Note: the PDK is modified. The flow below ran on ASAP7 with modified .lib files, in which the cells' delays, pin capacitances and power were randomly rescaled. The results are therefore not those of the original ASAP7. The other PDK files (.lef, .gds, wire RC) are unchanged.

## config.mk

```make
export PLATFORM = asap7
export DESIGN_NAME = ram_fifo_responder
export DESIGN_NICKNAME = d
export VERILOG_FILES = /design/src/rtl/ram_if_pkg.sv /design/src/rtl/ram_fifo_responder.sv
export SDC_FILE = /design/constraint.sdc
export NUM_CORES = 1
export LEC_CHECK = 0
export ABC_AREA = 0
export BC_NLDM_LIB_FILES = /design/modified/asap7sc7p5t_AO_RVT_FF_nldm_211120.lib /design/modified/asap7sc7p5t_INVBUF_RVT_FF_nldm_220122.lib /design/modified/asap7sc7p5t_OA_RVT_FF_nldm_211120.lib /design/modified/asap7sc7p5t_SIMPLE_RVT_FF_nldm_211120.lib /design/modified/asap7sc7p5t_SEQ_RVT_FF_nldm_220123.lib
export BUFFER_PORTS_ARGS = -buffer_cell BUFx2_ASAP7_75t_R
export CORE_MARGIN = 3
export CORE_UTILIZATION = 43
export CORNER = BC
export CTS_BUF_LIST = BUFx4_ASAP7_75t_R BUFx8_ASAP7_75t_R
export DETAILED_ROUTE_END_ITERATION = 7
export PLACE_DENSITY = 0.76
export SLEW_MARGIN = 10
export SYNTH_ARGS = -nofsm -noshare
export SYNTH_HDL_FRONTEND = slang
export SYNTH_SLANG_ARGS = --single-unit
```

## constraint.sdc

```tcl
# times in ps, capacitances in fF
create_clock -name clk -period 180 [get_ports clk]
set_input_delay 18 -clock clk [delete_from_list [all_inputs] [get_ports clk]]
set_output_delay 18 -clock clk [all_outputs]
set_load 0.5 [all_outputs]
```

## src/rtl/ram_if_pkg.sv

```systemverilog
// Shared RAM-interface definitions: default geometry, request-word layout and
// responder state encodings, common to the responder and the cache-side controller.
package ram_if_pkg;

    localparam int ADDR_SIZE       = 13;
    localparam int CACHE_STR_WIDTH = 64;
    localparam int WORDS_PER_LINE  = 4;
    localparam int WORD_W          = CACHE_STR_WIDTH / WORDS_PER_LINE;
    localparam int IDX_W           = 2;

    // Request word is {avalid, rnw, addr, wdata}; bit offsets counted from bit 0.
    localparam int REQ_WDATA_LSB  = 0;
    localparam int REQ_ADDR_LSB   = WORD_W;
    localparam int REQ_RNW_BIT    = WORD_W + ADDR_SIZE;
    localparam int REQ_AVALID_BIT = WORD_W + ADDR_SIZE + 1;
    localparam int REQ_W          = ADDR_SIZE + WORD_W + 2;

    typedef enum logic [1:0] {
        S_IDLE     = 2'd0,
        S_WR       = 2'd1,
        S_RD_ISSUE = 2'd2,
        S_RD_PUSH  = 2'd3
    } resp_state_t;

    function automatic logic [7:0] sat_inc8(input logic [7:0] v);
        return (v == 8'hFF) ? v : v + 8'd1;
    endfunction

endpackage

```

## src/rtl/ram_fifo_responder.sv

```systemverilog
// Drains line requests from a show-ahead request FIFO, moves 4-word lines to or
// from a 1-cycle-latency RAM, and pushes read words into the response FIFO.
//
// state      | meaning
// S_IDLE     | waiting for a header; data entries here are protocol errors
// S_WR       | consuming write words, one memory write per popped entry
// S_RD_ISSUE | issuing a memory read once the response FIFO has room
// S_RD_PUSH  | forwarding the returned word to the response FIFO
module ram_fifo_responder #(
    parameter int ADDR_SIZE       = ram_if_pkg::ADDR_SIZE,
    parameter int CACHE_STR_WIDTH = ram_if_pkg::CACHE_STR_WIDTH,
    parameter int WORD_W          = CACHE_STR_WIDTH / ram_if_pkg::WORDS_PER_LINE
) (
    input  logic                        clk,
    input  logic                        not_reset,
    input  logic                        req_empty,
    input  logic [ADDR_SIZE+WORD_W+1:0] req_rdata,
    output logic                        req_read,
    input  logic                        rsp_full,
    output logic                        rsp_write,
    output logic [WORD_W-1:0]           rsp_wdata,
    output logic [ADDR_SIZE+1:0]        mem_addr,
    output logic                        mem_we,
    output logic [WORD_W-1:0]           mem_wdata,
    output logic                        mem_re,
    input  logic [WORD_W-1:0]           mem_rdata,
    output logic                        busy,
    output logic [7:0]                  err_cnt
);
    import ram_if_pkg::*;

    localparam int AVALID_BIT = WORD_W + ADDR_SIZE + 1;
    localparam int RNW_BIT    = WORD_W + ADDR_SIZE;
    localparam logic [IDX_W-1:0] LAST_IDX = IDX_W'(WORDS_PER_LINE - 1);

    resp_state_t          state;
    logic [IDX_W-1:0]     idx;
    logic [ADDR_SIZE-1:0] line;

    logic                 req_avalid;
    logic                 req_rnw;
    logic [ADDR_SIZE-1:0] req_addr;
    logic [WORD_W-1:0]    req_wdata;

    assign req_avalid = req_rdata[AVALID_BIT];
    assign req_rnw    = req_rdata[RNW_BIT];
    assign req_addr   = req_rdata[RNW_BIT-1:WORD_W];
    assign req_wdata  = req_rdata[WORD_W-1:0];

    // Address and write data are forced to zero whenever no strobe is active.
    always_comb begin
        req_read  = 1'b0;
        mem_we    = 1'b0;
        mem_re    = 1'b0;
        mem_addr  = '0;
        mem_wdata = '0;
        case (state)
            S_IDLE: begin
                req_read = !req_empty;
            end
            S_WR: begin
                if (!req_empty && !req_avalid) begin
                    req_read  = 1'b1;
                    mem_we    = 1'b1;
                    mem_addr  = {line, idx};
                    mem_wdata = req_wdata;
                end
            end
            S_RD_ISSUE: begin
                if (!rsp_full) begin
                    mem_re   = 1'b1;
                    mem_addr = {line, idx};
                end
            end
            default: ;
        endcase
    end

    always_ff @(posedge clk or negedge not_reset) begin
        if (!not_reset) begin
            state     <= S_IDLE;
            idx       <= '0;
            line      <= '0;
            rsp_write <= 1'b0;
            rsp_wdata <= '0;
            busy      <= 1'b0;
            err_cnt   <= '0;
        end else begin
            rsp_write <= 1'b0;
            case (state)
                S_IDLE: begin
                    if (!req_empty) begin
                        if (req_avalid) begin
                            line  <= req_addr;
                            idx   <= '0;
                            state <= req_rnw ? S_RD_ISSUE : S_WR;
                            busy  <= 1'b1;
                        end else begin
                            err_cnt <= sat_inc8(err_cnt);
                        end
                    end
                end
                S_WR: begin
                    if (!req_empty) begin
                        // A header mid-line aborts; it stays in the FIFO for S_IDLE to decode.
                        if (req_avalid) begin
                            err_cnt <= sat_inc8(err_cnt);
                            state   <= S_IDLE;
                            busy    <= 1'b0;
                        end else begin
                            idx <= idx + 1'b1;
                            if (idx == LAST_IDX) begin
                                state <= S_IDLE;
                                busy  <= 1'b0;
                            end
                        end
                    end
                end
                S_RD_ISSUE: begin
                    if (!rsp_full) begin
                        state <= S_RD_PUSH;
                    end
                end
                S_RD_PUSH: begin
                    rsp_write <= 1'b1;
                    rsp_wdata <= mem_rdata;
                    idx       <= idx + 1'b1;
                    if (idx == LAST_IDX) begin
                        state <= S_IDLE;
                        busy  <= 1'b0;
                    end else begin
                        state <= S_RD_ISSUE;
                    end
                end
                default: begin
                    state <= S_IDLE;
                    busy  <= 1'b0;
                end
            endcase
        end
    end

endmodule

```

## asap7_excerpts/config.mk

```make
# From asap7/config.mk (excerpt)
# A value set with ?= is a default, which the design's own settings replace.
export DONT_USE_CELLS          = *x1p*_ASAP7* *xp*_ASAP7*
export DONT_USE_CELLS          += SDF* ICG*
export IO_PLACER_H             ?= M4
export IO_PLACER_V             ?= M5
export PLACE_DENSITY ?= 0.60
export MIN_ROUTING_LAYER       ?= M2
export MIN_CLK_ROUTING_LAYER   ?= M4
export MAX_ROUTING_LAYER       ?= M7
```

## asap7_excerpts/tech.lef

```lef
# From asap7/lef/asap7_tech_1x_201209.lef (excerpt)
LAYER M1
  TYPE ROUTING ;
  DIRECTION VERTICAL ;
  PITCH 0.036 ;
  WIDTH 0.018 ;
END M1
LAYER M2
  TYPE ROUTING ;
  DIRECTION HORIZONTAL ;
  WIDTH 0.018 ;
  PITCH 0.045 0.036 ;
END M2
LAYER M3
  TYPE ROUTING ;
  DIRECTION VERTICAL ;
  PITCH 0.036 ;
  WIDTH 0.018 ;
END M3
LAYER M4
  TYPE ROUTING ;
  DIRECTION HORIZONTAL ;
  PITCH 0.048 ;
  WIDTH 0.024 ;
END M4
LAYER M5
  TYPE ROUTING ;
  DIRECTION VERTICAL ;
  PITCH 0.048 ;
  WIDTH 0.024 ;
END M5
LAYER M6
  TYPE ROUTING ;
  DIRECTION HORIZONTAL ;
  PITCH 0.064 ;
  WIDTH 0.032 ;
END M6
LAYER M7
  TYPE ROUTING ;
  DIRECTION VERTICAL ;
  PITCH 0.064 ;
  WIDTH 0.032 ;
  TYPE ROUTING ;
  DIRECTION VERTICAL ;
END M7
# From asap7/lef/asap7sc7p5t_28_R_1x_220121a.lef (excerpt)
SITE asap7sc7p5t
  CLASS CORE ;
  SIZE 0.054 BY 0.270 ;
END asap7sc7p5t
```

## asap7_excerpts/setRC.tcl

```tcl
# From asap7/setRC.tcl (excerpt)
# kohm/um and fF/um, for estimates until the routed wires are extracted.
set_layer_rc -layer M2 -resistance 4.62311E-02 -capacitance 1.84542E-01
set_layer_rc -layer M3 -resistance 3.63251E-02 -capacitance 1.53955E-01
set_layer_rc -layer M4 -resistance 2.03083E-02 -capacitance 1.89434E-01
set_layer_rc -layer M5 -resistance 1.93005E-02 -capacitance 1.71593E-01
set_layer_rc -layer M6 -resistance 1.18619E-02 -capacitance 1.76146E-01
set_layer_rc -layer M7 -resistance 1.25311E-02 -capacitance 1.47030E-01
set_wire_rc -signal -resistance 3.23151E-02 -capacitance 1.73323E-01
set_wire_rc -clock -resistance 5.13971E-02 -capacitance 1.44549E-01
```

## asap7_excerpts/modified/cells.lib

```liberty
/* modified .lib (not the original values) */
/* Excerpt of the modified library that the flow read. Cells: for some kinds of gate, the type with
   the most total area after synthesis of the first run. It also covers part of the worst setup path
   after synthesis of the first run. Delay tables are given for some arcs of that path, cut to the
   rows and columns near its slews and loads. The other tables are samples, cut to their first index
   points. All files have the units and conditions of the first. Everything else is left out. */
/* /design/modified/asap7sc7p5t_AO_RVT_FF_nldm_211120.lib (modified) */
library (asap7sc7p5t_AO_RVT_FF_nldm_211120) {
  delay_model : table_lookup;
  capacitive_load_unit (1,ff);
  leakage_power_unit : "1pW";
  time_unit : "1ps";
  voltage_unit : "1V";
  nom_voltage : 0.77;
  lu_table_template (delay_template_7x7_x1) {
    variable_1 : input_net_transition;
    variable_2 : total_output_net_capacitance;
  }
  power_lut_template (power_template_7x7_x1) {
    variable_1 : input_transition_time;
    variable_2 : total_output_net_capacitance;
  }
  cell (AO21x1_ASAP7_75t_R) {
    area : 0.08748;
    leakage_power () {
      value : 37.7269;
    }
    pin (Y) {
      direction : output;
      function : "(A1 * A2) + (B)";
      timing () {
        related_pin : "A1";
        timing_sense : positive_unate;
        timing_type : combinational;
        cell_rise (delay_template_7x7_x1) {
          index_1 ("5, 10, 20");
          index_2 ("0.72, 1.44, 2.88");
          values ( \
            "9.96746, 11.8062, 15.0998", \
            "10.6772, 12.519, 15.8081", \
            "11.8522, 13.7277, 17.0519" \
          );
        }
      }
      internal_power () {
        related_pin : "B";
        when : "(!A1 * !A2)";
        rise_power (power_template_7x7_x1) {
          index_1 ("5, 10, 20");
          index_2 ("0.72, 1.44, 2.88");
          values ( \
            "0.103387, 0.108251, 0.112469", \
            "0.0984231, 0.102425, 0.106791", \
            "0.0955164, 0.0991443, 0.103755" \
          );
        }
      }
    }
    pin (A1) {
      direction : input;
      capacitance : 0.545607;
    }
    pin (A2) {
      direction : input;
      capacitance : 0.558072;
    }
    pin (B) {
      direction : input;
      capacitance : 0.558327;
    }
  }
}
/* /design/modified/asap7sc7p5t_INVBUF_RVT_FF_nldm_220122.lib (modified) */
library (asap7sc7p5t_INVBUF_RVT_FF_nldm_211120) {
  lu_table_template (delay_template_7x7_x1) {
    variable_1 : input_net_transition;
    variable_2 : total_output_net_capacitance;
  }
  cell (BUFx2_ASAP7_75t_R) {
    area : 0.0729;
    leakage_power () {
      value : 30.4425;
    }
    pin (Y) {
      direction : output;
      function : "A";
      timing () {
        related_pin : "A";
        timing_sense : positive_unate;
        timing_type : combinational;
        cell_rise (delay_template_7x7_x1) {
          index_1 ("5, 10, 20");
          index_2 ("1.44, 2.88, 5.76");
          values ( \
            "16.1696, 19.0837, 24.2511", \
            "18.1125, 21.0192, 26.1897", \
            "21.5557, 24.4443, 29.6017" \
          );
        }
      }
    }
    pin (A) {
      direction : input;
      capacitance : 0.502027;
    }
  }
  cell (INVx1_ASAP7_75t_R) {
    area : 0.04374;
    leakage_power () {
      value : 13.0465;
    }
    pin (Y) {
      direction : output;
      function : "!A";
      timing () {
        related_pin : "A";
        timing_sense : negative_unate;
        timing_type : combinational;
        cell_rise (delay_template_7x7_x1) {
          index_1 ("5, 10, 20");
          index_2 ("0.72, 1.44");
          values ( \
            "7.00136, 9.66353", \
            "8.99378, 11.9305", \
            "11.8134, 15.7143" \
          );
        }
      }
    }
    pin (A) {
      direction : input;
      capacitance : 0.546973;
    }
  }
}
/* /design/modified/asap7sc7p5t_OA_RVT_FF_nldm_211120.lib (modified) */
library (asap7sc7p5t_OA_RVT_FF_nldm_211120) {
  lu_table_template (delay_template_7x7_x1) {
    variable_1 : input_net_transition;
    variable_2 : total_output_net_capacitance;
  }
  cell (OA21x2_ASAP7_75t_R) {
    area : 0.10206;
    pin (Y) {
      direction : output;
      function : "(A1 * B) + (A2 * B)";
      timing () {
        related_pin : "A1";
        timing_sense : positive_unate;
        timing_type : combinational;
        cell_fall (delay_template_7x7_x1) {
          index_1 ("10, 20");
          index_2 ("1.44, 2.88, 5.76");
          values ( \
            "24.5556, 27.9291, 33.533", \
            "27.5464, 30.9094, 36.4723" \
          );
        }
      }
    }
    pin (A1) {
      direction : input;
      capacitance : 0.655458;
    }
    pin (A2) {
      direction : input;
      capacitance : 0.687399;
    }
    pin (B) {
      direction : input;
      capacitance : 0.6745;
    }
  }
  cell (OAI21x1_ASAP7_75t_R) {
    area : 0.11664;
    leakage_power () {
      value : 32.0511;
    }
    pin (Y) {
      direction : output;
      function : "(!A1 * !A2) + (!B)";
    }
    pin (A1) {
      direction : input;
      capacitance : 1.31356;
    }
    pin (A2) {
      direction : input;
      capacitance : 1.14366;
    }
    pin (B) {
      direction : input;
      capacitance : 1.46162;
    }
  }
}
/* /design/modified/asap7sc7p5t_SIMPLE_RVT_FF_nldm_211120.lib (modified) */
library (asap7sc7p5t_SIMPLE_RVT_FF_nldm_250407) {
  lu_table_template (delay_template_7x7) {
    variable_1 : input_net_transition;
    variable_2 : total_output_net_capacitance;
  }
  power_lut_template (power_template_7x7) {
    variable_1 : input_transition_time;
    variable_2 : total_output_net_capacitance;
  }
  cell (AND2x2_ASAP7_75t_R) {
    area : 0.08748;
    cell_leakage_power : 34.728;
    leakage_power () {
      value : 34.728;
    }
    pin (Y) {
      direction : output;
      function : "(A * B)";
      timing () {
        related_pin : "A";
        timing_sense : positive_unate;
        timing_type : combinational;
        cell_rise (delay_template_7x7) {
          index_1 ("5, 10, 20");
          index_2 ("1.44, 2.88");
          values ( \
            "14.8064, 17.3417", \
            "15.7947, 18.3276", \
            "17.5584, 20.1048" \
          );
        }
      }
    }
    pin (A) {
      direction : input;
      capacitance : 0.63339;
    }
    pin (B) {
      direction : input;
      capacitance : 0.646252;
    }
  }
  cell (NAND2x1_ASAP7_75t_R) {
    area : 0.08748;
    cell_leakage_power : 30.6696;
    leakage_power () {
      value : 30.6696;
    }
    pin (Y) {
      direction : output;
      function : "(!A) + (!B)";
      timing () {
        related_pin : "A";
        timing_sense : negative_unate;
        timing_type : combinational;
        cell_rise (delay_template_7x7) {
          index_1 ("5, 10, 20");
          index_2 ("0.72, 1.44");
          values ( \
            "6.2815, 7.90333", \
            "7.60912, 9.24064", \
            "9.95838, 11.8996" \
          );
        }
      }
    }
    pin (A) {
      direction : input;
      capacitance : 1.24083;
    }
    pin (B) {
      direction : input;
      capacitance : 1.24263;
    }
  }
  cell (NOR2x1_ASAP7_75t_R) {
    area : 0.08748;
    cell_leakage_power : 22.4777;
    leakage_power () {
      value : 22.4777;
    }
    pin (Y) {
      direction : output;
      function : "(!A * !B)";
      timing () {
        related_pin : "A";
        timing_sense : negative_unate;
        timing_type : combinational;
        cell_rise (delay_template_7x7) {
          index_1 ("5, 10, 20");
          index_2 ("0.72, 1.44");
          values ( \
            "5.62883, 7.19599", \
            "6.63989, 8.25707", \
            "7.94246, 9.87059" \
          );
        }
      }
      internal_power () {
        related_pin : "B";
        rise_power (power_template_7x7) {
          index_1 ("5, 10");
          index_2 ("0.72, 1.44");
          values ( \
            "0.448738, 0.459109", \
            "0.437208, 0.445808" \
          );
        }
      }
    }
    pin (A) {
      direction : input;
      capacitance : 0.926024;
    }
    pin (B) {
      direction : input;
      capacitance : 0.938561;
    }
  }
  cell (OR2x2_ASAP7_75t_R) {
    area : 0.08748;
    pin (Y) {
      direction : output;
      function : "(A) + (B)";
      timing () {
        related_pin : "B";
        timing_sense : positive_unate;
        timing_type : combinational;
        cell_fall (delay_template_7x7) {
          index_1 ("20, 40");
          index_2 ("1.44, 2.88, 5.76");
          values ( \
            "30.7025, 34.3105, 40.3919", \
            "37.5266, 41.2662, 47.4592" \
          );
        }
      }
    }
    pin (A) {
      direction : input;
      capacitance : 0.574119;
    }
    pin (B) {
      direction : input;
      capacitance : 0.572042;
    }
  }
  cell (OR3x1_ASAP7_75t_R) {
    area : 0.08748;
    cell_leakage_power : 30.5788;
    leakage_power () {
      value : 30.5788;
    }
    pin (Y) {
      direction : output;
      function : "(A) + (B) + (C)";
    }
    pin (A) {
      direction : input;
      capacitance : 0.653695;
    }
    pin (B) {
      direction : input;
      capacitance : 0.613187;
    }
    pin (C) {
      direction : input;
      capacitance : 0.646268;
    }
  }
  cell (OR4x1_ASAP7_75t_R) {
    area : 0.10206;
    pin (Y) {
      direction : output;
      function : "(A) + (B) + (C) + (D)";
      timing () {
        related_pin : "C";
        timing_sense : positive_unate;
        timing_type : combinational;
        cell_fall (delay_template_7x7) {
          index_1 ("20, 40");
          index_2 ("1.44, 2.88");
          values ( \
            "45.1946, 52.1654", \
            "49.7582, 56.8163" \
          );
        }
      }
    }
    pin (A) {
      direction : input;
      capacitance : 0.65693;
    }
    pin (B) {
      direction : input;
      capacitance : 0.613645;
    }
    pin (C) {
      direction : input;
      capacitance : 0.612334;
    }
    pin (D) {
      direction : input;
      capacitance : 0.630443;
    }
  }
  cell (OR5x1_ASAP7_75t_R) {
    area : 0.11664;
    pin (Y) {
      direction : output;
      function : "(A) + (B) + (C) + (D) + (E)";
      timing () {
        related_pin : "D";
        timing_sense : positive_unate;
        timing_type : combinational;
        cell_fall (delay_template_7x7) {
          index_1 ("20, 40");
          index_2 ("0.72, 1.44");
          values ( \
            "49.7311, 54.4323", \
            "53.8603, 58.6043" \
          );
        }
      }
    }
    pin (A) {
      direction : input;
      capacitance : 0.56734;
    }
    pin (B) {
      direction : input;
      capacitance : 0.522478;
    }
    pin (C) {
      direction : input;
      capacitance : 0.520474;
    }
    pin (D) {
      direction : input;
      capacitance : 0.52088;
    }
    pin (E) {
      direction : input;
      capacitance : 0.561649;
    }
  }
  cell (TIEHIx1_ASAP7_75t_R) {
    area : 0.04374;
    cell_leakage_power : 0.588095;
    leakage_power () {
      value : 0.588095;
    }
    pin (H) {
      direction : output;
      function : "1";
    }
  }
  cell (XNOR2x2_ASAP7_75t_R) {
    area : 0.16038;
    cell_leakage_power : 89.5317;
    leakage_power () {
      value : 89.5317;
    }
    pin (Y) {
      direction : output;
      function : "(A * B) + (!A * !B)";
      timing () {
        related_pin : "A";
        timing_sense : non_unate;
        timing_type : combinational;
        cell_rise (delay_template_7x7) {
          index_1 ("5, 10, 20");
          index_2 ("1.44, 2.88");
          values ( \
            "21.9794, 24.3829", \
            "23.2041, 25.6133", \
            "25.3477, 27.7538" \
          );
        }
      }
    }
    pin (A) {
      direction : input;
      capacitance : 0.995661;
    }
    pin (B) {
      direction : input;
      capacitance : 0.933193;
    }
  }
}
/* /design/modified/asap7sc7p5t_SEQ_RVT_FF_nldm_220123.lib (modified) */
library (asap7sc7p5t_SEQ_RVT_FF_nldm_220123) {
  lu_table_template (delay_template_7x7) {
    variable_1 : input_net_transition;
    variable_2 : total_output_net_capacitance;
  }
  power_lut_template (passive_power_template_7x1) {
    variable_1 : input_transition_time;
  }
  cell (DFFASRHQNx1_ASAP7_75t_R) {
    area : 0.37908;
    leakage_power () {
      value : 89.6154;
    }
    pin (QN) {
      direction : output;
      function : "IQN";
      timing () {
        related_pin : "CLK";
        timing_sense : non_unate;
        timing_type : rising_edge;
        cell_fall (delay_template_7x7) {
          index_1 ("5, 10");
          index_2 ("1.44, 2.88, 5.76");
          values ( \
            "34.3746, 39.7431, 47.9314", \
            "35.6812, 41.0503, 49.2362" \
          );
        }
      }
    }
    pin (CLK) {
      direction : input;
      capacitance : 0.513215;
      internal_power () {
        when : "(!D * !RESETN * !SETN * !QN)";
        rise_power (passive_power_template_7x1) {
          index_1 ("5, 10, 20");
          values ( \
            "0.2676, 0.263728, 0.259978" \
          );
        }
      }
    }
    pin (D) {
      direction : input;
      capacitance : 0.635898;
    }
    pin (RESETN) {
      direction : input;
      capacitance : 0.818967;
    }
    pin (SETN) {
      direction : input;
      capacitance : 1.18775;
    }
    ff (IQN,IQNN) {
      clear : "!SETN";
      clocked_on : "CLK";
      next_state : "!D";
      preset : "!RESETN";
    }
  }
}
```

# results with the modified .lib
**Word-level counts from Yosys, hierarchy flattened**

Index checks and enable logic that the tools add are counted.
W data, S select, Z words.

- Output and inout port bits: 60
- Bits of input ports: 51
- Word-level logic and storage cells: 71
- Register bits: 43

- Reduce and logical (&&, ||, !) cells: 11
- Eq/ne operators: 13
- Add/sub/neg operators: 2
- Multiplexer cells: 37
- Bitwise gates (word level): 1

Operators by type and width:

| cell | count |
|---|---|
| $mux W8 | 5 |
| $mux W16 | 2 |
| $mux W15 | 2 |
| $pmux W15 S2 | 1 |
| $mux W2 | 12 |
| $pmux W8 S2 | 1 |
| $reduce_and A5 Y1 | 3 |
| $ne A2 B2 Y1 const B | 7 |
| $mux W1 | 10 |
| $add A8 B1 Y8 const B | 1 |
| $eq A8 B8 Y1 const B | 1 |
| $pmux W2 S4 | 1 |
| $eq A2 B2 Y1 const B | 3 |
| $pmux W2 S3 | 1 |
| $reduce_and A4 Y1 | 1 |
| $ne A3 B3 Y1 const B | 1 |
| $pmux W1 S3 | 1 |
| $reduce_and A3 Y1 | 1 |
| $reduce_bool A3 Y1 | 1 |
| $add A2 B1 Y2 const B | 1 |
| $eq A2 B1 Y1 const B | 1 |
| $logic_not A1 Y1 | 2 |
| $logic_not A2 Y1 | 1 |
| $pmux W1 S2 | 1 |
| other kinds (3) | 3 |

**Longest topological paths before layout**

Gate-level depths: netlist of the first run.

- Depth in word-level cells: 5
- Gate-level depth with buffers: 7
- Mapped depth without buffers: 4

**Least setup slack after synthesis of the first run**

Ideal clock, no wire load.

- Kind: reg-to-reg
- Start: reg err_cnt[3]
- End: reg err_cnt[6]
- Cell stages (with the launch flop): 5
- Library setup time: 4.9 ps
- Arrival: 200.9 ps
- Required time: 175.1 ps
- Slack: -25.8 ps
- Path through: DFFASRHQNx1 OR5x1 OR4x1 OR2x2 OA21x2

- Longest elaborated chain between the ends: 5
- Elaborated cells on any way between the ends: 8
- Those cells by class: add/sub: 1; eq/ne: 1; mux: 6

Ends and longest elaborated chain:

| what | line | text |
|---|---|---|
| from (decl) | ram_fifo_responder.sv:28 | `output logic [7:0] err_cnt` |
| from (signal assigned) | ram_fifo_responder.sv:99 | `err_cnt <= sat_inc8(err_cnt);` |
| from (signal assigned) | ram_fifo_responder.sv:107 | `err_cnt <= sat_inc8(err_cnt);` |
| $add A8 B1 Y8 / $eq A8 B8 Y1 (equally long branches) | ram_if_pkg.sv:26 | `return (v == 8'hFF) ? v : v + 8'd1;` |
| $mux W8 (*) | ram_if_pkg.sv:26 |  |
| $mux W8 (on tied branches) | ram_fifo_responder.sv:106, ram_fifo_responder.sv:93 |  |
| $mux W8 (on tied branches) | ram_fifo_responder.sv:104, ram_fifo_responder.sv:92 |  |
| $pmux W8 S2 (*) | ram_fifo_responder.sv:90 | `case (state)` |

Mark *: on every way between the ends. The rest lies on a longest branch, timed or not. The select of a mux whose other input is x is not followed.
A chain may end at the register's enable or synchronous reset.

**Final worst setup path of the first run**

- Start: reg state[0]
- End: out mem_wdata[3]

- Longest elaborated chain between the ends: 2

Ends and longest elaborated chain:

| what | line | text |
|---|---|---|
| from (decl) | ram_fifo_responder.sv:36 | `resp_state_t state;` |
| from (signal assigned) | ram_fifo_responder.sv:96 | `state <= req_rnw ? S_RD_ISSUE : S_WR;` |
| $eq A2 B1 Y1 | ram_fifo_responder.sv:57 | `case (state)` |
| $mux W16 | ram_fifo_responder.sv:57 |  |
| to (decl) | ram_fifo_responder.sv:24 | `output logic [WORD_W-1:0] mem_wdata,` |

Every way passes these cells.

**Use of the excerpt's cells after synthesis of the first run**

Instances and area:

| cell | count | total area (um2) |
|---|---|---|
| DFFASRHQNx1 | 43 | 16.300 |
| NOR2x1 | 50 | 4.374 |
| AO21x1 | 32 | 2.799 |
| AND2x2 | 17 | 1.487 |
| INVx1 | 32 | 1.400 |
| BUFx2 | 14 | 1.021 |
| XNOR2x2 | 5 | 0.802 |
| OAI21x1 | 5 | 0.583 |
| OR3x1 | 6 | 0.525 |
| OA21x2 | 3 | 0.306 |
| NAND2x1 | 2 | 0.175 |
| OR5x1 | 1 | 0.117 |
| OR4x1 | 1 | 0.102 |
| OR2x2 | 1 | 0.087 |
| TIEHIx1 | 1 | 0.044 |
| other types (11) | 20 | 2.158 |
| all cells | 233 | 32.280 |

**Worst setup path after synthesis of the first run, arc by arc**

Ideal clock, no wire load.

- Kind: reg-to-reg
- Clock arrival at the launching flip-flop: 0.0 ps

Arc by arc:

| cell | timing arc | transitions | input transition (ps) | load (fF) | arc delay (ps) | arrival at the output (ps) |
|---|---|---|---|---|---|---|
| DFFASRHQNx1 | CLK -> QN | rise -> fall | 0.0 | 2.69 | 37.7 | 37.7 |
| OR5x1 | D -> Y | fall -> fall | 22.0 | 1.19 | 53.2 | 90.9 |
| OR4x1 | C -> Y | fall -> fall | 20.8 | 2.67 | 51.4 | 142.3 |
| OR2x2 | B -> Y | fall -> fall | 29.2 | 1.80 | 34.7 | 177.0 |
| OA21x2 | A1 -> Y | fall -> fall | 14.0 | 0.63 | 23.9 | 200.9 |

- Arrival: 200.9 ps
- Required time: 175.1 ps
- Slack: -25.8 ps

# results with the modified .lib
==> qor.tcl, run 1 <==
set qor(result_of_the_run) {finished, violations left}
set qor(violations) {negative setup slack}
set qor(worstMarginPinSlew_ps) 56.2
set qor(timing.final.hold_violations) 0
set qor(placementRows) 31
set qor(dr_total_vias) 2940
set qor(die_x_microns) 14.7
set qor(placed_cells) 453
set qor(synth_warnings) 1
set qor(drtPass1Iterations) 3
set qor(routedLengthm2_microns) 326
set qor(layout_fillers) 370
set qor(slew-limit-headroom) 0.824
set qor(type_of_the_worst_setup_path) {flip-flop to output port}
set qor(grt_overflow_total) 0
set qor(seq_area_frac_synth) 0.505
set qor(dp.final_hpwl_microns) 777
set qor(critical_path.max_stage_delay_ps) 43
set qor(cap_viol_max_count) 0
set qor(critPathMaxFanout) 5
set qor(p_leak_nw) 11.9
set qor(clk-insertion-delay-late_ps) 53
set qor(design.core.area_sq_um) 72.3
set qor(critPathArrivalTime_ps) 194
set qor(areaGrowthSynthToFinish_pct) 64.6
set qor(drt_iter0_markers) 82
set qor(rrSetupSlack_ps) -24
set qor(cp_cell_sequence) {INVx2, AND3x4, BUFx4f, AND2x2, BUFx3}
set qor(syn-instance-count) 233
set qor(dieArea_sq_um) 215
set qor(finalCriticalPeriod_ps) 212
set qor(netlist-cell-type-count) 26
set qor(synth_area_leaders) {DFFASRHQNx1 50%, NOR2x1 14%, AO21x1 8.7%, AND2x2 4.6%, INVx1 4.3%}
set qor(post_synth_instance_area_sq_um) 32.3
set qor(cts.root.buffer_cell) {BUFx4}
set qor(number_of_setup_violations_in_the_final_report) 40
set qor(io_buffer_count) 110
set qor(layout-drive-gt1-share) 0.529
set qor(overall_global_routing_resource_usage) 0.0563
set qor(wl_m4_microns) 157
set qor(worst_setup_path_end_kind) {output port}
set qor(post_layout_nonfiller_instances) 538
set qor(antenna_left) 0
set qor(detail_route.vias_per_cell) 5.46
set qor(finish.utilization) 0.735
set qor(grt_pass1_wl_microns) 1530
set qor(initial_utilization) 0.446
set qor(wirelength_per_cell_microns) 1.93
set qor(grt_setup_unrepaired) {yes}
set qor(cts_buffers) 5
set qor(nets) 526
set qor(synth_top_area_cell) {DFFASRHQNx1}
set qor(cp.required_ps) 162
set qor(place_congestion) 0.516
set qor(wl_m3_microns) 444
set qor(clock_tree_from_tritoncts) {done}
set qor(min-delay-path-class) {input port to asynchronous set/reset pin}
set qor(design.portCount) 111
set qor(timing.clock.skew_ps) 2.50
set qor(die_h_microns) 14.7
set qor(timing.critical_path.slowest_stage_cell) {DFFASRHQNx1}
set qor(setup_slack_ps) -31.7
set qor(grt_start_max_net_pins) 34
set qor(ir_worst_vdd_mv) 7.18
set qor(cts-root-to-sink-buffers) 2
set qor(critPathLaunchType) {flip-flop}
set qor(share_of_the_cycle_needed_by_the_critical_path_after_routing) 1.18
set qor(yosys.area.top_type_share) 0.505
set qor(drc) 0
set qor(cts.sinks) 43
set qor(timing.final.max_slew_violations) 0
set qor(achievable-frequency_ghz) 4.72
set qor(fin_hold_ws_ps) 0.212
set qor(synth.most_common_cell) {NOR2x1}
set qor(asyncSetResetFlopFracSynth) 1.00
set qor(synth_commonest_cells) {50 x NOR2x1, 43 x DFFASRHQNx1, 32 x AO21x1, 32 x INVx1, 17 x AND2x2}
set qor(postSynthRegisterBits) 43
set qor(wirelength_microns) 1040
set qor(avgSynthCellArea_sq_um) 0.139
set qor(antenna_cells) 0
set qor(power-per-cell-area_nw_per_um2) 31500
set qor(ys.flop_type) {DFFASRHQNx1}
set qor(fin_setup_tns_ps) -947
set qor(ctsHtreeMaxLevel) 2
set qor(clk_pin_slew_worst_paths_ps) 24
set qor(grt_pass1_vias) 2909
==> worst max-delay path: cells and delay by family (launching register included) <==
kind                   cells  cell delay (ps)
buffers and inverters      3               51
and+or+nand+nor            2               43
DFF                        1               43
==> worst paths after layout <==
path                                                 from                   endpoint  depth (start not counted)
worst max-delay path                 state[0]$_DFFE_PN0P_               mem_wdata[3]                          5
worst min-delay path                            not_reset       line[11]$_DFFE_PN0P_                          3
worst max register to register     err_cnt[1]$_DFFE_PN0P_     err_cnt[6]$_DFFE_PN0P_                          4
worst min register to register  rsp_wdata[11]$_DFFE_PN0P_  rsp_wdata[11]$_DFFE_PN0P_                          2
max in group asynchronous                       not_reset        line[7]$_DFFE_PN0P_                          3
min in group clk                            req_rdata[25]        line[9]$_DFFE_PN0P_                          4
==> metrics by stage <==
step / power (mW) / setup slack (ps) / instance area, sq um
floorplan: 1.13 / -24.0 / 34.2
global placement: 1.38 / -20.4 / 44.9
detailed placement: 1.39 / -25.1 / 44.9
CTS: 1.66 / -30.8 / 52.3
global route: 1.76 / -37.6 / 53.1
finish: 1.67 / -31.7 / 53.1
==> layer usage <==
metal,track usage,vias up,share of wire
M7,0,-,0
M4,0.0345,62,0.15
M1,-,1171,-
M3,0.101,199,0.43
M2,0.105,1508,0.31
M6,0,0,0
M5,0.0386,0,0.11
==> power by group <==
part	internal, mW	switching (mW)
clock network	0.0585	0.121
registers	0.478	0.129
logic	0.448	0.439
total	0.984	0.689
==> state kept, by name (all words and copies together), names as in the netlist <==
register,flops
busy,1
state,2
err_cnt,8
line,13
rsp_wdata,16
idx,2
rsp_write,1
==> cells in the final DEF (no fill, tap or decap), types with 6 or more instances in the layout <==
master       count
BUFx6f           6
OR3x1            6
INVx1           31
TIEHIx1         43
BUFx4            6
NOR2x1          48
BUFx2          141
AO21x1          32
AND2x2          14
BUFx3           56
DFFASRHQNx1     43
==> what timing repair did <==
action	in CTS	in global routing
endpoints found under the hold margin	41	0
setup endpoints to repair	40	41
hold buffers	62	0
pin swaps	4	7
gates resized for setup	45	9
setup buffers	7	6
cloned	2	1
==> final cells by class <==
type                    count  area (sq um)  share of cell area
clock inverters             2         0.175             0.00329
clock buffers               6         0.612              0.0115
multi-input cells         143          14.2               0.267
inverters                  33          1.50              0.0283
well taps                  62          1.81              0.0340
tie cells                  43          1.88              0.0354
flip-flops and latches     43          16.3               0.307
repair buffers            206          16.7               0.314
==> cell families (layout without fill, tap and decap cells) <==
kind of cell / after synthesis / count (layout) / synth area share
XOR/XNOR: 5 / 5 / 0.0248
other: 1 / 43 / 0.00136
flip-flops: 43 / 43 / 0.505
AND/OR/NAND/NOR: 91 / 92 / 0.254
AO/OA/AOI/OAI: 46 / 46 / 0.137
buffers and inverters: 47 / 247 / 0.0777
Note: power is estimated with default switching activity, not from simulation.
==> run 2, diff against run 1 <==
- CORE_UTILIZATION: 43 -> 28
- PLACE_DENSITY: 0.76 -> not set
- TNS_END_PERCENT: not set -> 5
# results with the modified .lib
==> qor.tcl, run 2 (synthesized netlist as in run 1, its figures left out) <==
set qor(result_of_the_run) {finished, violations left} ;# unchanged
set qor(violations) {negative setup slack} ;# unchanged
set qor(grt_pass1_vias) 2705 ;# was 2,909
set qor(areaGrowthSynthToFinish_pct) 62.7 ;# was 64.6%
set qor(r2r_cells) 4 ;# unchanged
set qor(critPathMaxFanout) 8 ;# was 5
set qor(r2r-end) {err_cnt[6]$_DFFE_PN0P_} ;# unchanged
set qor(die_x_microns) 16.7 ;# was 14.7 microns
set qor(finalCriticalPeriod_ps) 211 ;# was 212 ps
set qor(drt_iter0_markers) 59 ;# was 82
set qor(critPathLaunchType) {flip-flop} ;# unchanged
set qor(grt_start_max_net_pins) 23 ;# was 34
set qor(worstMarginPinSlew_ps) 67.8 ;# was 56.2 ps
set qor(grt_setup_unrepaired) {yes} ;# unchanged
set qor(place_congestion) 0.536 ;# was 0.516
set qor(wirelength_per_cell_microns) 1.85 ;# was 1.93 microns
set qor(design.portCount) 111 ;# unchanged
set qor(clk_pin_slew_worst_paths_ps) 23 ;# was 24 ps
set qor(min-delay-path-class) {input port to asynchronous set/reset pin} ;# unchanged
set qor(nets) 520 ;# was 526
set qor(slew-limit-headroom) 0.788 ;# was 0.824
set qor(cts_buffers) 5 ;# unchanged
set qor(placed_cells) 470 ;# was 453
set qor(dp.final_hpwl_microns) 803 ;# was 777 microns
set qor(post_layout_nonfiller_instances) 546 ;# was 538
set qor(type_of_the_worst_setup_path) {flip-flop to output port} ;# unchanged
set qor(dr_total_vias) 2855 ;# was 2,940
set qor(grt_pass1_wl_microns) 1480 ;# was 1530 microns
set qor(antenna_cells) 0 ;# unchanged
set qor(clock_tree_from_tritoncts) {done} ;# unchanged
set qor(ctsHtreeMaxLevel) 2 ;# unchanged
set qor(cts-root-to-sink-buffers) 2 ;# unchanged
set qor(timing.final.max_slew_violations) 0 ;# unchanged
set qor(overall_global_routing_resource_usage) 0.0419 ;# was 0.0563
set qor(placementRows) 38 ;# was 31
set qor(share_of_the_cycle_needed_by_the_critical_path_after_routing) 1.17 ;# was 1.18
set qor(timing.final.hold_violations) 0 ;# unchanged
set qor(setup_slack_ps) -31.1 ;# was -31.7 ps
set qor(regToRegStartpoint) {err_cnt[4]$_DFFE_PN0P_} ;# was err_cnt[1]$_DFFE_PN0P_
set qor(drc) 0 ;# unchanged
set qor(p_leak_nw) 11.3 ;# was 11.9 nW
set qor(timing.critical_path.slowest_stage_cell) {DFFASRHQNx1} ;# unchanged
set qor(cts.sinks) 43 ;# unchanged
set qor(design_area_sq_um) 52.5 ;# was 53.1 sq um
set qor(register_bank_with_the_most_flops) {rsp_wdata} ;# unchanged
set qor(layout_top_registers) {rsp_wdata: 16 flops, line: 13 flops, err_cnt: 8 flops} ;# unchanged
set qor(clk-insertion-delay-late_ps) 53 ;# about the same
set qor(layout-drive-gt1-share) 0.526 ;# was 0.529
set qor(critPathArrivalTime_ps) 193 ;# was 194 ps
set qor(drtPass1Iterations) 4 ;# was 3
set qor(initial_utilization) 0.294 ;# was 0.446
set qor(detail_route.vias_per_cell) 5.23 ;# was 5.46
set qor(cts.root.buffer_cell) {BUFx4} ;# unchanged
set qor(most-common-layout-cells) {155 x BUFx2, 48 x NOR2x1, 43 x DFFASRHQNx1, 43 x TIEHIx1, 36 x BUFx3} ;# was 141 x BUFx2, 56 x BUFx3, 48 x NOR2x1
set qor(cp.required_ps) 162 ;# about the same
set qor(achievable-frequency_ghz) 4.74 ;# was 4.72 GHz
set qor(dieArea_sq_um) 280 ;# was 215 sq um
set qor(fin_hold_ws_ps) 3.28 ;# was 0.212 ps
set qor(antenna_left) 0 ;# unchanged
set qor(design.core.area_sq_um) 110 ;# was 72.3 sq um
set qor(grt_overflow_total) 0 ;# unchanged
set qor(number_of_setup_violations_in_the_final_report) 41 ;# was 40
set qor(cp_cell_sequence) {INVx2, AND3x4, BUFx3, AND2x2, BUFx2} ;# was INVx2, AND3x4, BUFx4f, AND2x2, BUFx3
set qor(rrSetupSlack_ps) -25 ;# was -24 ps
set qor(layout_fillers) 571 ;# was 370
set qor(place_area_sq_um) 45.6 ;# was 44.9 sq um
set qor(layout_commonest_cell) {BUFx2} ;# unchanged
set qor(fin_setup_tns_ps) -988 ;# was -947 ps
set qor(max_ffs_per_register) 16 ;# unchanged
set qor(ir_worst_vdd_mv) 10.6 ;# was 7.18 mV
set qor(io_buffer_count) 110 ;# unchanged
set qor(wirelength_microns) 1010 ;# was 1040 microns
set qor(power-per-cell-area_nw_per_um2) 31500 ;# about the same
set qor(critical_path.max_stage_delay_ps) 44 ;# was 43 ps
set qor(cap_viol_max_count) 0 ;# unchanged
set qor(fin_total_pwr_mw) 1.66 ;# was 1.67 mW
set qor(worst_setup_path_end_kind) {output port} ;# unchanged
set qor(timing.clock.skew_ps) 2.75 ;# was 2.50 ps
set qor(die_h_microns) 16.7 ;# was 14.7 microns
run 2: cell types whose count changed in the layout (fill, tap and decap cells not counted), moves of 2 or more:
cell / before / now
BUFx6f: 6 / 9
AND2x2: 14 / 17
BUFx2: 141 / 155
INVx4: 3 / 1
BUFx3: 56 / 36
AND2x4: 3 / 0
run 2: final cells by class:
cell class / instances / area [sq um] / share of cell area
Sequential cell: 43 / 16.3 / 0.310
Timing Repair Buffer: 201 / 16.0 / 0.305
Multi-Input combinational cell: 142 / 13.8 / 0.263
Tap cell: 76 / 2.22 / 0.0422
Tie cell: 43 / 1.88 / 0.0358
Inverter: 33 / 1.50 / 0.0286
Clock buffer: 6 / 0.612 / 0.0117
Clock inverter: 2 / 0.175 / 0.00333
run 2: worst max path at each step:
stage                            from                      to  slack (ps)  cells after the start
4_1_cts          state[0]$_DFFE_PN0P_             mem_addr[9]         -37                      6
3_3_place_gp   err_cnt[4]$_DFFE_PN0P_  err_cnt[6]$_DFFE_PN0P_         -19                      4
5_1_grt          state[0]$_DFFE_PN0P_            mem_addr[11]         -40                      6
6_report         state[0]$_DFFE_PN0P_           mem_wdata[15]         -31                      5
3_5_place_dp   err_cnt[4]$_DFFE_PN0P_  err_cnt[6]$_DFFE_PN0P_         -22                      4
2_1_floorplan  err_cnt[0]$_DFFE_PN0P_  err_cnt[6]$_DFFE_PN0P_         -24                      4
run 2: per-layer routing:
metal  track usage  wire length [microns]
M7               0                      0
M3          0.0704                    389
M5          0.0190                     72
M2          0.0803                    362
M6               0                      0
M4          0.0392                    185
run 2: what timing repair did:
action,in CTS,in global routing
endpoints found under the hold margin,75,0
hold buffers,61,0
pin swaps,5,12
gates cloned,1,1
endpoints found under the setup margin,41,63
gates resized for setup,30,6
setup buffers,5,0
run 2: through the flow:
| step | setup WS (ps) | util |
|---|---|---|
| 2_1_floorplan | -24.0 | - |
| 3_3_place_gp | -18.9 | 0.416 |
| 3_5_place_dp | -22.5 | 0.416 |
| 4_1_cts | -37.1 | 0.475 |
| 5_1_grt | -39.6 | 0.479 |
| 6_report | -31.1 | 0.479 |
run 2: worst max-delay path, delay by kind of cell, from the launching register on:
family | cells | cell delay [ps]
buf+inv | 3 | 53
flops | 1 | 44
simple gates | 2 | 41
run 2: report_power, final:
| group | internal (mW) | leakage [nW] | switching (mW) |
|---|---|---|---|
| Clock | 0.0588 | 0.212 | 0.119 |
| Combinational | 0.445 | 8.73 | 0.427 |
| Sequential | 0.478 | 2.36 | 0.127 |
| Total | 0.982 | 11.3 | 0.674 |
==> run 3, diff against run 2 <==
- GPL_TIMING_DRIVEN: not set -> 0
# results with the modified .lib
==> qor.tcl, run 3 (synthesized netlist as in run 1, its figures left out) <==
set qor(result_of_the_run) {finished, violations left} ;# unchanged
set qor(violations) {negative setup slack} ;# unchanged
set qor(clock_tree_from_tritoncts) {done} ;# unchanged
set qor(finish.utilization) 0.474 ;# was 0.479
set qor(multiInputGateArea_sq_um) 13.7 ;# was 13.8 sq um
set qor(timing.final.max_slew_violations) 0 ;# unchanged
set qor(critical_path.max_stage_delay_ps) 55 ;# was 44 ps
set qor(cp.required_ps) 233 ;# was 162 ps
set qor(path_delay_family) {simple AND/OR/NAND/NOR gates} ;# was buffers and inverters
set qor(rrSetupSlack_ps) -28 ;# was -25 ps
set qor(r2r_cells) 4 ;# unchanged
set qor(clk-insertion-delay-late_ps) 54 ;# was 53 ps
set qor(design_area_sq_um) 52.0 ;# was 52.5 sq um
set qor(type_of_the_worst_setup_path) {flip-flop to flip-flop} ;# was flip-flop to output port
set qor(io_buffer_count) 109 ;# was 110
set qor(grt_setup_unrepaired) {yes} ;# unchanged
set qor(fin_hold_ws_ps) 1.90 ;# was 3.28 ps
set qor(grt_start_max_net_pins) 44 ;# was 23
set qor(cts-root-to-sink-buffers) 2 ;# unchanged
set qor(ir_worst_vdd_mv) 8.68 ;# was 10.6 mV
set qor(drc) 0 ;# unchanged
set qor(p_leak_nw) 11.2 ;# was 11.3 nW
set qor(setup_slack_ps) -28.3 ;# was -31.1 ps
set qor(antenna_left) 0 ;# unchanged
set qor(dp.final_hpwl_microns) 808 ;# was 803 microns
set qor(slew-limit-headroom) 0.392 ;# was 0.788
set qor(antenna_cells) 0 ;# unchanged
set qor(critPathArrivalTime_ps) 262 ;# was 193 ps
set qor(cts.root.buffer_cell) {BUFx4} ;# unchanged
set qor(pre_cts_slack_ps) -44.6 ;# was -22.5 ps
set qor(detail_route.vias_per_cell) 5.31 ;# was 5.23
set qor(share_of_the_cycle_needed_by_the_critical_path_after_routing) 1.16 ;# was 1.17
set qor(nets) 516 ;# was 520
set qor(layout_fillers) 606 ;# was 571
set qor(grt_pass1_vias) 2830 ;# was 2,705
set qor(dieArea_sq_um) 280 ;# unchanged
set qor(timing.clock.skew_ps) 4.14 ;# was 2.75 ps
set qor(critPathMaxFanout) 3 ;# was 8
set qor(cts.sinks) 43 ;# unchanged
set qor(register_bank_with_the_most_flops) {rsp_wdata} ;# unchanged
set qor(grt_pass1_wl_microns) 1550 ;# was 1480 microns
set qor(cts_buffers) 5 ;# unchanged
set qor(drtPass1Iterations) 4 ;# unchanged
set qor(layout-drive-gt1-share) 0.516 ;# was 0.526
set qor(area.sequential_sq_um) 16.3 ;# unchanged
set qor(worst_setup_path_end_kind) {flip-flop} ;# was output port
set qor(timing.final.hold_violations) 0 ;# unchanged
set qor(regToRegStartpoint) {err_cnt[1]$_DFFE_PN0P_} ;# was err_cnt[4]$_DFFE_PN0P_
set qor(place_congestion) 0.504 ;# was 0.536
set qor(worstMarginPinSlew_ps) 194 ;# was 67.8 ps
set qor(layout_commonest_cell) {BUFx2} ;# unchanged
set qor(die_h_microns) 16.7 ;# unchanged
set qor(overall_global_routing_resource_usage) 0.0436 ;# was 0.0419
set qor(min-delay-path-class) {input port to asynchronous set/reset pin} ;# unchanged
set qor(ctsHtreeMaxLevel) 2 ;# unchanged
set qor(clk_pin_slew_worst_paths_ps) 25 ;# was 23 ps
set qor(r2r-end) {err_cnt[6]$_DFFE_PN0P_} ;# unchanged
set qor(design.core.area_sq_um) 110 ;# unchanged
set qor(dr_total_vias) 2871 ;# was 2,855
set qor(place_area_sq_um) 44.3 ;# was 45.6 sq um
set qor(power-per-cell-area_nw_per_um2) 31500 ;# about the same
set qor(achievable-frequency_ghz) 4.80 ;# was 4.74 GHz
set qor(die_x_microns) 16.7 ;# unchanged
set qor(design.portCount) 111 ;# unchanged
set qor(initial_utilization) 0.294 ;# unchanged
set qor(placementRows) 38 ;# unchanged
set qor(layout_top_registers) {rsp_wdata: 16 flops, line: 13 flops, err_cnt: 8 flops} ;# unchanged
set qor(cap_viol_max_count) 0 ;# unchanged
set qor(drt_iter0_markers) 29 ;# was 59
set qor(timing.critical_path.slowest_stage_cell) {OR5x1} ;# was DFFASRHQNx1
set qor(wirelength_microns) 1030 ;# was 1010 microns
set qor(most-common-layout-cells) {157 x BUFx2, 48 x NOR2x1, 43 x DFFASRHQNx1, 43 x TIEHIx1, 32 x AO21x1} ;# was 155 x BUFx2, 48 x NOR2x1, 43 x DFFASRHQNx1, 43 x TIEHIx1, 36 x BUFx3
set qor(max_ffs_per_register) 16 ;# unchanged
set qor(grt_overflow_total) 0 ;# unchanged
set qor(areaGrowthSynthToFinish_pct) 61.1 ;# was 62.7%
set qor(crit_buf_inv) 0 ;# was 3
set qor(wirelength_per_cell_microns) 1.90 ;# was 1.85 microns
set qor(number_of_setup_violations_in_the_final_report) 40 ;# was 41
set qor(cp_cell_sequence) {OR5x1, OR4x1, OR2x2, OA21x2} ;# was INVx2, AND3x4, BUFx3, AND2x2, BUFx2
set qor(finalCriticalPeriod_ps) 208 ;# was 211 ps
set qor(critPathLaunchType) {flip-flop} ;# unchanged
-- run 3: worst max path at each step --
stage                                      start                     end  slack (ps)  cells past startpoint
final                     err_cnt[1]$_DFFE_PN0P_  err_cnt[6]$_DFFE_PN0P_         -28                      4
after detailed placement    state[1]$_DFFE_PN0P_             mem_addr[9]         -45                      7
after floorplan           err_cnt[0]$_DFFE_PN0P_  err_cnt[6]$_DFFE_PN0P_         -24                      4
after global placement      state[1]$_DFFE_PN0P_             mem_addr[9]         -41                      7
after global routing        state[1]$_DFFE_PN0P_             mem_addr[2]         -35                      7
after CTS                   state[1]$_DFFE_PN0P_             mem_addr[9]         -30                      6
-- run 3: metal layers --
metal  up-vias  track usage  wire, microns
M1        1150            -              -
M2        1496       0.0863            381
M3         170       0.0743            396
M4          51       0.0386            179
M5           4       0.0178             71
M6           0            0              0
M7           -            0              0
-- run 3: repair_timing --
action / 4_1_cts / 5_1_grt
hold buffers: 60 / 0
endpoints found under the setup margin: 53 / 45
gates resized for setup: 48 / 2
hold endpoints to repair: 31 / 0
setup buffers: 14 / 1
gates cloned: 1 / 0
pin swaps: 7 / 3
-- run 3: final cells by class --
class,instances,area share
tie,43,0.0362
clock buffer,6,0.0118
tap,76,0.0426
inverter,33,0.0289
clock inverter,1,0.00168
timing repair buffer,185,0.277
buffer,12,0.0244
sequential,43,0.314
multi-input combinational,142,0.264
-- run 3: worst register-to-register path: stages (launching register included) --
cell and delay (ps):
DFFASRHQNx1 39, OR5x1 55, OR4x1 54, OR2x2 35, OA21x2 25
-- run 3: report_power, final --
| group | leakage [nW] | internal, mW | total [mW] | switching [mW] |
|---|---|---|---|---|
| combinational | 8.67 | 0.440 | 0.877 | 0.437 |
| clock | 0.186 | 0.0564 | 0.171 | 0.114 |
| sequential | 2.36 | 0.479 | 0.591 | 0.112 |
| total | 11.2 | 0.975 | 1.64 | 0.663 |
-- run 3: metrics by stage --
step	std cells	power, mW	TNS, ps
2_1_floorplan	275	1.13	-144
3_3_place_gp	460	1.35	-696
3_5_place_dp	460	1.36	-767
4_1_cts	540	1.66	-953
5_1_grt	541	1.74	-1179
6_report	541	1.64	-878
